==> src/rtl/mvm_stream_driver.sv <==
// mvm_stream_driver
//   Stream wrapper around the 8x8 matrix-vector multiply core. It collects one
//   packet (K*K matrix words, row-major, then K vector words) from a
//   valid/ready input, replays it to the core as gap-free bursts, starts the
//   compute, captures the K results and re-emits them on a valid/ready output.
//   The core itself cannot stall, so all buffering lives here.
//
// Ports
//   clk, reset          clock, synchronous active-high reset
//   in_valid/in_ready   input stream handshake, in_data = B-bit signed word
//   out_valid/out_ready output stream handshake, out_data = 2B-bit signed y[i],
//                       out_last marks y[K-1]
//   err                 sticky flag: core never raised done within TIMEOUT
//   core_*              direct connection to the multiply core
module mvm_stream_driver #(
    parameter int K       = 8,
    parameter int LOGK    = 3,
    parameter int B       = 8,
    parameter int OUT_LAT = 1,
    parameter int TIMEOUT = 256
) (
    input  logic             clk,
    input  logic             reset,
    input  logic             in_valid,
    output logic             in_ready,
    input  logic [B-1:0]     in_data,
    output logic             out_valid,
    input  logic             out_ready,
    output logic [2*B-1:0]   out_data,
    output logic             out_last,
    output logic             err,
    output logic             core_loadMatrix,
    output logic             core_loadVector,
    output logic             core_start,
    output logic [B-1:0]     core_data_in,
    input  logic             core_done,
    input  logic [2*B-1:0]   core_data_out
);
    localparam int NA = K * K;
    localparam int NW = K * K + K;
    localparam int AW = $clog2(NW);
    localparam int CW = $clog2(NW + OUT_LAT + 1);
    localparam int WW = $clog2(TIMEOUT + 1);

    typedef enum logic [3:0] {
        COLLECT, SEND_AC, SEND_A, GAP, SEND_XC, SEND_X, GAP2, START,
        WAIT_DONE, CAPTURE, DRAIN
    } state_t;

    state_t          state_q, state_d;
    logic [CW-1:0]   cnt_q, cnt_d;
    logic [WW-1:0]   wd_q, wd_d;
    logic            err_q, err_d;
    logic            lm_q, lm_d;
    logic            lv_q, lv_d;
    logic            st_q, st_d;

    logic signed [B-1:0]   in_mem  [NW];
    logic signed [2*B-1:0] res_mem [K];

    logic            in_fire;
    logic            cap_en;
    logic [LOGK-1:0] cap_idx;

    assign in_ready  = (state_q == COLLECT) && !reset;
    assign in_fire   = in_valid && in_ready;
    assign out_valid = (state_q == DRAIN);
    assign out_data  = out_valid ? res_mem[cnt_q[LOGK-1:0]] : '0;
    assign out_last  = out_valid && (cnt_q == CW'(K - 1));
    assign err       = err_q;

    assign core_loadMatrix = lm_q;
    assign core_loadVector = lv_q;
    assign core_start      = st_q;

    // CAPTURE counts OUT_LAT-1 settle cycles before the first result word,
    // so the result slot is the count minus that offset.
    assign cap_en  = (state_q == CAPTURE) && ((cnt_q + CW'(1)) >= CW'(OUT_LAT));
    assign cap_idx = cnt_q[LOGK-1:0] - LOGK'(OUT_LAT - 1);

    always_comb begin
        core_data_in = '0;
        if (state_q == SEND_A) begin
            core_data_in = in_mem[cnt_q[AW-1:0]];
        end else if (state_q == SEND_X) begin
            core_data_in = in_mem[cnt_q[AW-1:0] + AW'(NA)];
        end
    end

    always_comb begin
        state_d = state_q;
        cnt_d   = cnt_q;
        wd_d    = wd_q;
        err_d   = err_q;
        case (state_q)
            COLLECT: begin
                if (in_fire) begin
                    if (cnt_q == CW'(NW - 1)) begin
                        cnt_d   = '0;
                        state_d = SEND_AC;
                    end else begin
                        cnt_d = cnt_q + CW'(1);
                    end
                end
            end
            SEND_AC: begin
                cnt_d   = '0;
                state_d = SEND_A;
            end
            SEND_A: begin
                if (cnt_q == CW'(NA - 1)) begin
                    cnt_d   = '0;
                    state_d = GAP;
                end else begin
                    cnt_d = cnt_q + CW'(1);
                end
            end
            GAP: begin
                if (cnt_q == CW'(1)) begin
                    cnt_d   = '0;
                    state_d = SEND_XC;
                end else begin
                    cnt_d = cnt_q + CW'(1);
                end
            end
            SEND_XC: begin
                cnt_d   = '0;
                state_d = SEND_X;
            end
            SEND_X: begin
                if (cnt_q == CW'(K - 1)) begin
                    cnt_d   = '0;
                    state_d = GAP2;
                end else begin
                    cnt_d = cnt_q + CW'(1);
                end
            end
            GAP2: begin
                if (cnt_q == CW'(1)) begin
                    cnt_d   = '0;
                    state_d = START;
                end else begin
                    cnt_d = cnt_q + CW'(1);
                end
            end
            START: begin
                wd_d    = '0;
                state_d = WAIT_DONE;
            end
            WAIT_DONE: begin
                if (core_done) begin
                    cnt_d   = '0;
                    state_d = CAPTURE;
                end else if (wd_q == WW'(TIMEOUT - 1)) begin
                    // Core never answered: flag it and drop the packet.
                    err_d   = 1'b1;
                    cnt_d   = '0;
                    state_d = COLLECT;
                end else begin
                    wd_d = wd_q + WW'(1);
                end
            end
            CAPTURE: begin
                if (cnt_q == CW'(OUT_LAT + K - 2)) begin
                    cnt_d   = '0;
                    state_d = DRAIN;
                end else begin
                    cnt_d = cnt_q + CW'(1);
                end
            end
            DRAIN: begin
                if (out_ready) begin
                    if (cnt_q == CW'(K - 1)) begin
                        cnt_d   = '0;
                        state_d = COLLECT;
                    end else begin
                        cnt_d = cnt_q + CW'(1);
                    end
                end
            end
            default: begin
                cnt_d   = '0;
                state_d = COLLECT;
            end
        endcase
        // Strobes come from flops keyed on the next state so they line up
        // with the state they belong to and never glitch.
        lm_d = (state_d == SEND_AC);
        lv_d = (state_d == SEND_XC);
        st_d = (state_d == START);
    end

    always_ff @(posedge clk) begin
        if (reset) begin
            state_q <= COLLECT;
            cnt_q   <= '0;
            wd_q    <= '0;
            err_q   <= 1'b0;
            lm_q    <= 1'b0;
            lv_q    <= 1'b0;
            st_q    <= 1'b0;
        end else begin
            state_q <= state_d;
            cnt_q   <= cnt_d;
            wd_q    <= wd_d;
            err_q   <= err_d;
            lm_q    <= lm_d;
            lv_q    <= lv_d;
            st_q    <= st_d;
        end
    end

    // Data storage carries no reset; the control state decides what is live.
    always_ff @(posedge clk) begin
        if (in_fire) begin
            in_mem[cnt_q[AW-1:0]] <= in_data;
        end
        if (cap_en) begin
            res_mem[cap_idx] <= core_data_out;
        end
    end

endmodule
==> config.mk <==
export PLATFORM = ihp-sg13g2
export DESIGN_NAME = mvm_stream_driver
export DESIGN_NICKNAME = d
export VERILOG_FILES = /design/src/rtl/mvm_stream_driver.sv
export SDC_FILE = /design/constraint.sdc
export NUM_CORES = 1
export LEC_CHECK = 0
export ABC_CLOCK_PERIOD_IN_PS = 2100
export BUFFER_PORTS_ARGS = -buffer_cell sg13g2_buf_4
export CAP_MARGIN = 20
export CORE_UTILIZATION = 45
export DETAILED_ROUTE_END_ITERATION = 10
export GPL_TIMING_DRIVEN = 0
export SYNTH_ARGS = -nofsm -noshare
export SYNTH_HDL_FRONTEND = slang
export SYNTH_SLANG_ARGS = --single-unit
==> constraint.sdc <==
create_clock -name clk -period 2.1 [get_ports clk]
set_input_delay 0.42 -clock clk [delete_from_list [all_inputs] [get_ports clk]]
set_output_delay 0.42 -clock clk [all_outputs]
set_load 0.05 [all_outputs]
# Word-level counts from Yosys, hierarchy flattened
# Memories as Yosys holds them, arrays and structs flattened. A register that Yosys moved wholly into a read port is not among the register bits.
# Index checks and enable logic that the tools add are counted.
# word_totals
ff_bits	24
ram_bits	704
input_bits	29
out_inout_bits	31
wordCells	85
mem_count	2
# op_classes
n_addsub	3
order_cmp	1
n_eq_ne	23
muxes	35
bitwise_logic	2
reduce_logical	12
# mem_list
name	words	width	read_ports	rd_ports_with_merged_regs	write_ports	line	rtl
in_mem	72	8	2	1	1	58	logic signed [B-1:0] in_mem [NW];
res_mem	8	16	1	1	1	59	logic signed [2*B-1:0] res_mem [K];
# op_table
cell	n
$mux 7	10
$pmux 7 s7	1
$mux 4	11
$pmux 4 s11	1
$eq 4x3->1 const B	6
$mux 9	2
$pmux 9 s2	1
$mux 16	1
$mux 8	2
$eq 4x4->1 const B	3
$add 9x1->9 const B	1
$eq 9x8->1 const B	1
$eq 4x1->1 const B	2
$eq 4x2->1 const B	2
$add 7x1->7 const B	1
$add 7x7->7 const B	1
$eq 7x1->1 const B	1
$eq 7x3->1 const B	1
$eq 7x6->1 const B	1
$eq 7x7->1 const B	1
$ge 7x1->1 const B	1
$mux 3	2
$ne 2x2->1 const B	3
$reduce_and 3->1	2
other kinds (10)	18

# Longest topological paths before layout
# Gate-level depths: netlist of the first run.
# depth
word_depth	7
mapped_depth	12
depth_no_buf	7

# Worst setup path before layout of the first run
# No wires, ideal clock.
# synth_path
path_kind	register to output
startpoint	reg cnt_q[0]
endpoint	out core_data_in[2]
arrival_ns	1.711
required_ns	1.680
path_slack_ns	-0.031
path_stages_with_launch	9
cell_sequence	dfrbpq_1 > buf_8 > buf_8 > buf_4 > buf_4 > mux4_1 > mux4_1 > a221oi_1 > nand4_1
# synth_between
elab_chain_cells	4
# synth_rtl
element	line	rtl
from (decl)	51	logic [CW-1:0] cnt_q, cnt_d;
from (signal assigned)	204	cnt_q <= cnt_d;
$add 7x7->7	86	core_data_in = in_mem[cnt_q[AW-1:0] + AW'(NA)];
$mem_v2 72x8	n/a	
$mux 8	85	end else if (state_q == SEND_X) begin
$mux 8	83	if (state_q == SEND_A) begin
to (decl)	35	output logic [B-1:0] core_data_in,
# Every way passes these cells.

# Worst setup path after layout of the first run
# layout_path
startpoint	reg cnt_q[1]
endpoint	out core_data_in[3]
# Same word-level chain as after synthesis.

==> flow_metrics.py, run 1 <==
metrics = {
    "sta": {
        "rsz0062_at_grt": "yes",
        "fin_hold_ws_ns": 0.232,
        "finalCriticalPeriod_ns": 3.08,
        "slew_violations": 0,
        "slew_headroom_pct": 72.9,
        "skew_ns": 0.0191,
        "drv_fanout": 1,
        "final.period_utilization_pct": 147,
        "final-setup-viol-count": 153,
        "worst_pin_slew_ns": 0.681,
        "setup_ws_ns": -0.977,
        "hold_violations": 0,
        "clock.fmax_mhz": 325,
    },
    "run_status": {
        "status": "finished, violations left",
        "violations": "max-fanout violations, negative setup slack",
    },
    "yosys": {
        "yosysSeqAreaShare_pct": 48.6,
        "synth_comb_area_leader": "multiplexers",
        "synthMostInstantiatedCell": "mux2_1",
        "yosys_warnings": 1,
        "synth_area_leaders": "dfrbpq_1 (49%), mux2_1 (20%), mux4_1 (13%)",
        "synth_area_um2": 74100,
        "synth_cell_type_count": 36,
        "synth-compound-area-share_pct": 4.63,
        "syn_avg_cell_area_um2": 24.0,
        "ys.flop_type": "dfrbpq_1",
        "syn_inst": 3087,
        "yosys.area.top_type_share_pct": 48.6,
        "yosysTopAreaCell": "dfrbpq_1",
        "synth_seq_cells": 735,
        "synthXorXnorAreaFrac_pct": 0,
        "synthMuxAreaShare_pct": 33.0,
        "synth_top_cells_by_count": "mux2_1 (797), dfrbpq_1 (735), mux4_1 (262), o21ai_1 (142), buf_1 (121)",
        "yosys.area_share.simple_pct": 6.75,
    },
    "global_routing": {
        "gr-total-overflow": 0,
        "grt_pass1_vias": 30500,
        "antenna_found_initial": 1,
        "grt_pass1_wl_um": 320000,
        "grt_use_total_pct": 15.8,
        "grt_max_degree": 17,
    },
    "final_layout": {
        "antenna_cells": 0,
        "fillers": 8019,
        "drive_above_1_share_pct": 17.8,
        "layout.cells.non_filler": 4302,
        "syn_to_final_growth_pct": 26.8,
        "finalNetCount": 4328,
    },
    "worst_setup_path": {
        "worstSetupStartpoint": "cnt_q[1]",
        "path_buf_inv": 11,
        "arrival_ns": 2.66,
        "cp-end-kind": "output port",
        "required_ns": 1.68,
        "start_kind": "flip-flop",
        "ff2ff_setup_slack_ns": -0.28,
        "r2r_end": "res_mem[5][13]",
        "reg2regPathDepth": 19,
        "r2r_start": "cnt_q[1]",
        "endpoint": "core_data_in[3]",
        "crit_chain": "buf_16 -> buf_16 -> buf_16 -> buf_16 -> buf_16 -> buf_16 -> buf_16 -> buf_16 -> buf_1 -> buf_16 -> mux4_1 -> a221oi_1 -> nor2_2 -> o21ai_1 -> nand4_1 -> buf_4",
        "critPathKind": "flip-flop to output port",
        "crit_family": "buffers and inverters",
        "cp_common_cell": "buf_16",
        "crit_fanout": 3,
        "crit_slowest_cell": "nand4_1",
        "slowest_delay_ns": 0.39,
        "cp.depth": 16,
    },
    "power": {
        "p_leak_uw": 5.20,
        "peakVddDrop_uv": 5100,
        "power.density_nw_per_um2": 370,
    },
    "floorplanning": {
        "dieArea_um2": 194000,
        "start_util_pct": 45.2,
        "fp.dieH_um": 441,
        "tap_cells": 0,
        "chipWidth_um": 441,
        "core_um2": 164000,
        "io_pins": 60,
        "rows": 107,
    },
    "detailed_routing": {
        "routed_wl_um": 244000,
        "drc": 0,
        "wl_per_cell_um": 56.7,
        "first_iter_violations": 3306,
        "via_per_inst": 7.26,
        "routed-via-count": 31200,
        "drt-pass1-iter-count": 5,
        "antenna_left": 0,
    },
    "clocking": {
        "clock-sinks": 735,
        "clock_latency_ns": 0.36,
        "htree_levels": 4,
        "cts_made_buffers": 109,
        "clk_pin_slew_worst_paths_ns": 0.03,
        "ctsHoldBuffers": 0,
        "cts_buffer_depth": 3,
        "cts-root-buf": "buf_16",
        "cts_tree": "done",
    },
    "placed_design": {
        "io_buffers": 33,
        "dp_hpwl_um": 185000,
        "place.gp.congestion": 0.657,
        "placed_cells": 4074,
    },
    "hold_path": {
        "hp-class": "primary input to flip-flop",
    },
    "job": {
        "max_cap_violations": 0,
    },
}
-- flip-flops by register name (all words and copies together), names as in the netlist, named ones only --
register         count
cnt_q                7
core_loadMatrix      1
in_mem             576
res_mem            128
err                  1
core_loadVector      1
state_q              4
wd_q                 9
core_start           1
-- worst min path at each step --
stage / endpoint / slack (ns) / from / cells past startpoint
2_1_floorplan: wd_q[8] / 0.25 / wd_q[8] / 2
3_3_place_gp: wd_q[8] / 0.27 / wd_q[8] / 2
6_report: core_start / 0.23 / reset / 2
5_1_grt: core_start / 0.14 / reset / 2
3_5_place_dp: wd_q[8] / 0.27 / wd_q[8] / 2
4_1_cts: core_start / 0.14 / reset / 2
-- logic make-up after synthesis --
| family | after synthesis |
|---|---|
| flops | 735 |
| compound gates | 340 |
| simple gates | 556 |
| buf+inv | 396 |
| other cells | 1 |
| mux | 1059 |
-- through the flow --
step	power (uW)	setup slack (ns)	util [%]	area (um2)	TNS [ns]
detailed placement	22000	-2.79	49.7	81500	-85.11
finish	34800	-0.977	57.3	94000	-31.09
CTS	34500	-1.10	56.4	92600	-21.87
floorplan	21000	0.0167	-	79500	0
global placement	21800	-0.989	48.7	79900	-8.13
global route	35300	-1.17	57.3	94000	-44.62
-- cells in the final DEF, fill, tap and decap left out, types with 2 or more instances in the layout --
master	instances
a21o_1	13
a21oi_1	56
a21oi_2	29
a221oi_1	31
a22oi_1	68
and2_1	29
and3_1	6
and4_1	5
buf_1	256
buf_16	231
buf_2	62
buf_4	102
buf_8	206
dfrbpq_1	732
dfrbpq_2	3
inv_1	18
inv_2	2
mux2_1	793
mux2_2	4
mux4_1	262
nand2_1	85
nand2_2	29
nand2b_1	93
nand2b_2	3
nand3_1	30
nand3b_1	8
nand4_1	17
nor2_1	82
nor2_2	77
nor2b_1	30
nor2b_2	2
nor3_1	24
nor3_2	7
nor4_1	5
nor4_2	6
o21ai_1	142
or2_1	11
or3_1	3
or4_1	3
tiehi	735
-- routing by layer --
layer   up-vias  part of all wire [%]  track usage, %  routed length [um]
Metal5        -                   2.2           0.830                5430
Metal4      340                    12            4.42               28200
Metal3     1959                    44            25.6              107000
Metal2    15000                    42            33.5              103000
Metal1    13900                     -               -                   -
-- power breakdown --
group	internal, uW	switching, uW
registers	19300	146
clock network	7810	4410
logic	1490	1620
-- final cells by class --
| class | instances | area [um2] | area share, % |
|---|---|---|---|
| flip-flops and latches | 735 | 36000 | 38.3 |
| multi-input cells | 1955 | 33300 | 35.4 |
| repair buffers | 370 | 7220 | 7.68 |
| plain buffers | 374 | 6890 | 7.34 |
| tie cells | 735 | 5330 | 5.68 |
| clock buffers | 113 | 5130 | 5.45 |
| inverters | 19 | 107 | 0.114 |
| clock inverters | 1 | 5.44 | 0.00579 |
-- timing repair --
action | in CTS | in global routing
gates resized for setup | 656 | 114
setup buffers | 77 | 41
endpoints found under the setup margin | 183 | 232
cloned | 0 | 0
pin swaps | 56 | 64
No activity file was read; power rests on OpenSTA's default activity.
==> run 2: changes to the inputs <==
--- a/config.mk
+++ b/config.mk
@@ -11,6 +11,7 @@
 export CORE_UTILIZATION = 45
 export DETAILED_ROUTE_END_ITERATION = 10
 export GPL_TIMING_DRIVEN = 0
+export SETUP_SLACK_MARGIN = 0.5
 export SYNTH_ARGS = -nofsm -noshare
 export SYNTH_HDL_FRONTEND = slang
 export SYNTH_SLANG_ARGS = --single-unit
==> flow_metrics.py, run 2 (same netlist as run 1, synthesis figures left out) <==
metrics = {
    "global_routing": {
        "grt_use_total_pct": 15.8,
        "grt_pass1_vias": 30000,
        "gr-total-overflow": 0,
        "grt_max_degree": 17,
        "grt_pass1_wl_um": 316000,
        "antenna_found_initial": 2,
    },
    "sta": {
        "clock.fmax_mhz": 327,
        "setup_ws_ns": -0.954,
        "drv_fanout": 1,
        "rsz0062_at_grt": "yes",
        "finalSetupTns_ns": -10.67,
        "fin_hold_ws_ns": 0.188,
        "final.period_utilization_pct": 145,
        "slew_headroom_pct": 73.7,
        "slew_violations": 0,
        "finalCriticalPeriod_ns": 3.05,
        "hold_violations": 0,
        "final-setup-viol-count": 24,
        "worst_pin_slew_ns": 0.659,
        "skew_ns": 0.0152,
    },
    "run_status": {
        "violations": "max-fanout violations, negative setup slack",
        "status": "finished, violations left",
    },
    "final_layout": {
        "finalNetCount": 4339,
        "post-route-util_pct": 57.9,
        "syn_to_final_growth_pct": 28.1,
        "drive_above_1_share_pct": 18.6,
        "multiInputGateArea_um2": 33400,
        "fillers": 7854,
        "final_cell_mix": "mux2_1 (792), tiehi (735), dfrbpq_1 (730), buf_1 (262), mux4_1 (262)",
        "layout.cells.non_filler": 4313,
        "seqCellArea_um2": 36000,
        "stdcell_area_um2": 95000,
        "antenna_cells": 0,
        "largest_register_ffs": 576,
        "final_common_cell": "mux2_1",
    },
    "worst_setup_path": {
        "cp_common_cell": "buf_8",
        "crit_chain": "buf_8 -> buf_8 -> buf_8 -> buf_8 -> buf_8 -> buf_4 -> buf_8 -> buf_4 -> buf_8 -> o21ai_1 -> a22oi_1 -> nand3_1 -> nand4_1 -> buf_4",
        "start_kind": "flip-flop",
        "cp-end-kind": "output port",
        "ff2ff_setup_slack_ns": 0.25,
        "slowest_delay_ns": 0.35,
        "r2r_start": "cnt_q[4]",
        "crit_slowest_cell": "nand4_1",
        "crit_fanout": 8,
        "critPathKind": "flip-flop to output port",
        "path_buf_inv": 10,
        "required_ns": 1.68,
        "reg2regPathDepth": 13,
        "crit_family": "buffers and inverters",
        "r2r_end": "res_mem[0][8]",
        "arrival_ns": 2.63,
    },
    "power": {
        "p_leak_uw": 5.19,
        "peakVddDrop_uv": 8650,
        "power.density_nw_per_um2": 367,
    },
    "detailed_routing": {
        "drt-pass1-iter-count": 5,
        "routed-via-count": 31000,
        "wl_per_cell_um": 56.5,
        "drc": 0,
        "via_per_inst": 7.20,
        "antenna_left": 0,
        "routed_wl_um": 244000,
        "first_iter_violations": 3145,
    },
    "floorplanning": {
        "chipWidth_um": 441,
        "fp.dieH_um": 441,
        "dieArea_um2": 194000,
        "start_util_pct": 45.2,
        "io_pins": 60,
        "core_um2": 164000,
        "rows": 107,
        "tap_cells": 0,
    },
    "hold_path": {
        "hp-class": "primary input to flip-flop",
        "min_to": "core_start",
        "whs_path_depth": 2,
        "holdCritStartpoint": "reset",
    },
    "placed_design": {
        "dp_hpwl_um": 186000,
        "dpl_cell_area_um2": 82900,
        "placed_cells": 4074,
        "place.gp.congestion": 0.647,
        "io_buffers": 33,
    },
    "clocking": {
        "cts_made_buffers": 109,
        "htree_levels": 4,
        "clock_latency_ns": 0.37,
        "ctsHoldBuffers": 0,
        "cts_buffer_depth": 3,
        "cts-root-buf": "buf_16",
        "clk_pin_slew_worst_paths_ns": 0.03,
        "cts_tree": "done",
        "clock-sinks": 735,
    },
    "job": {
        "max_cap_violations": 0,
    },
}
## run 2: repair_timing
action | in CTS | in global routing
pin swaps | 83 | 73
gates resized for setup | 586 | 158
endpoints found under the setup margin | 740 | 759
setup buffers | 65 | 60
## run 2: worst max path at each step
stage	from	endpoint	slack [ns]	cells after the start
2_1_floorplan	cnt_q[0]	core_data_in[2]	0.18	8
3_3_place_gp	cnt_q[2]	core_data_in[2]	-0.60	9
3_5_place_dp	cnt_q[1]	core_data_in[7]	-2.47	14
4_1_cts	cnt_q[1]	core_data_in[4]	-0.99	15
5_1_grt	flip-flop	core_data_in[3]	-1.05	12
6_report	flip-flop	core_data_in[2]	-0.95	14
## run 2: where the power goes
group | switching, uW | internal, uW
sequential | 137 | 19300
combinational | 1650 | 1590
clock | 4420 | 7810
## run 2: cell type report
class	count	area share [%]
Sequential cell	735	37.9
Multi-Input combinational cell	1955	35.1
Buffer	377	7.97
Timing Repair Buffer	378	7.81
Tie cell	735	5.62
Clock buffer	113	5.40
Inverter	19	0.147
Clock inverter	1	0.00573
## run 2: per-layer routing
layer,up-vias,track usage [%],wire [um]
Metal2,14800,33.2,102000
Metal4,272,3.34,25800
Metal5,-,1.05,5940
Metal1,14000,-,-
Metal3,1995,26.2,110000
## run 2: worst reg2reg max path, delay by kind of cell, from the launching register on
family,cells,stage delay (ns)
AOI/OAI and AO/OA,1,0.17
and+or+nand+nor,3,0.31
DFF,1,0.18
buffers and inverters,8,0.94
muxes,1,0.14
## run 2: per-stage QoR
stage | total power [uW] | worst slack (ns)
6_report | 34900 | -0.954
5_1_grt | 35400 | -1.05
4_1_cts | 34600 | -0.989
3_5_place_dp | 22200 | -2.47
3_3_place_gp | 22000 | -0.603
2_1_floorplan | 21100 | 0.181
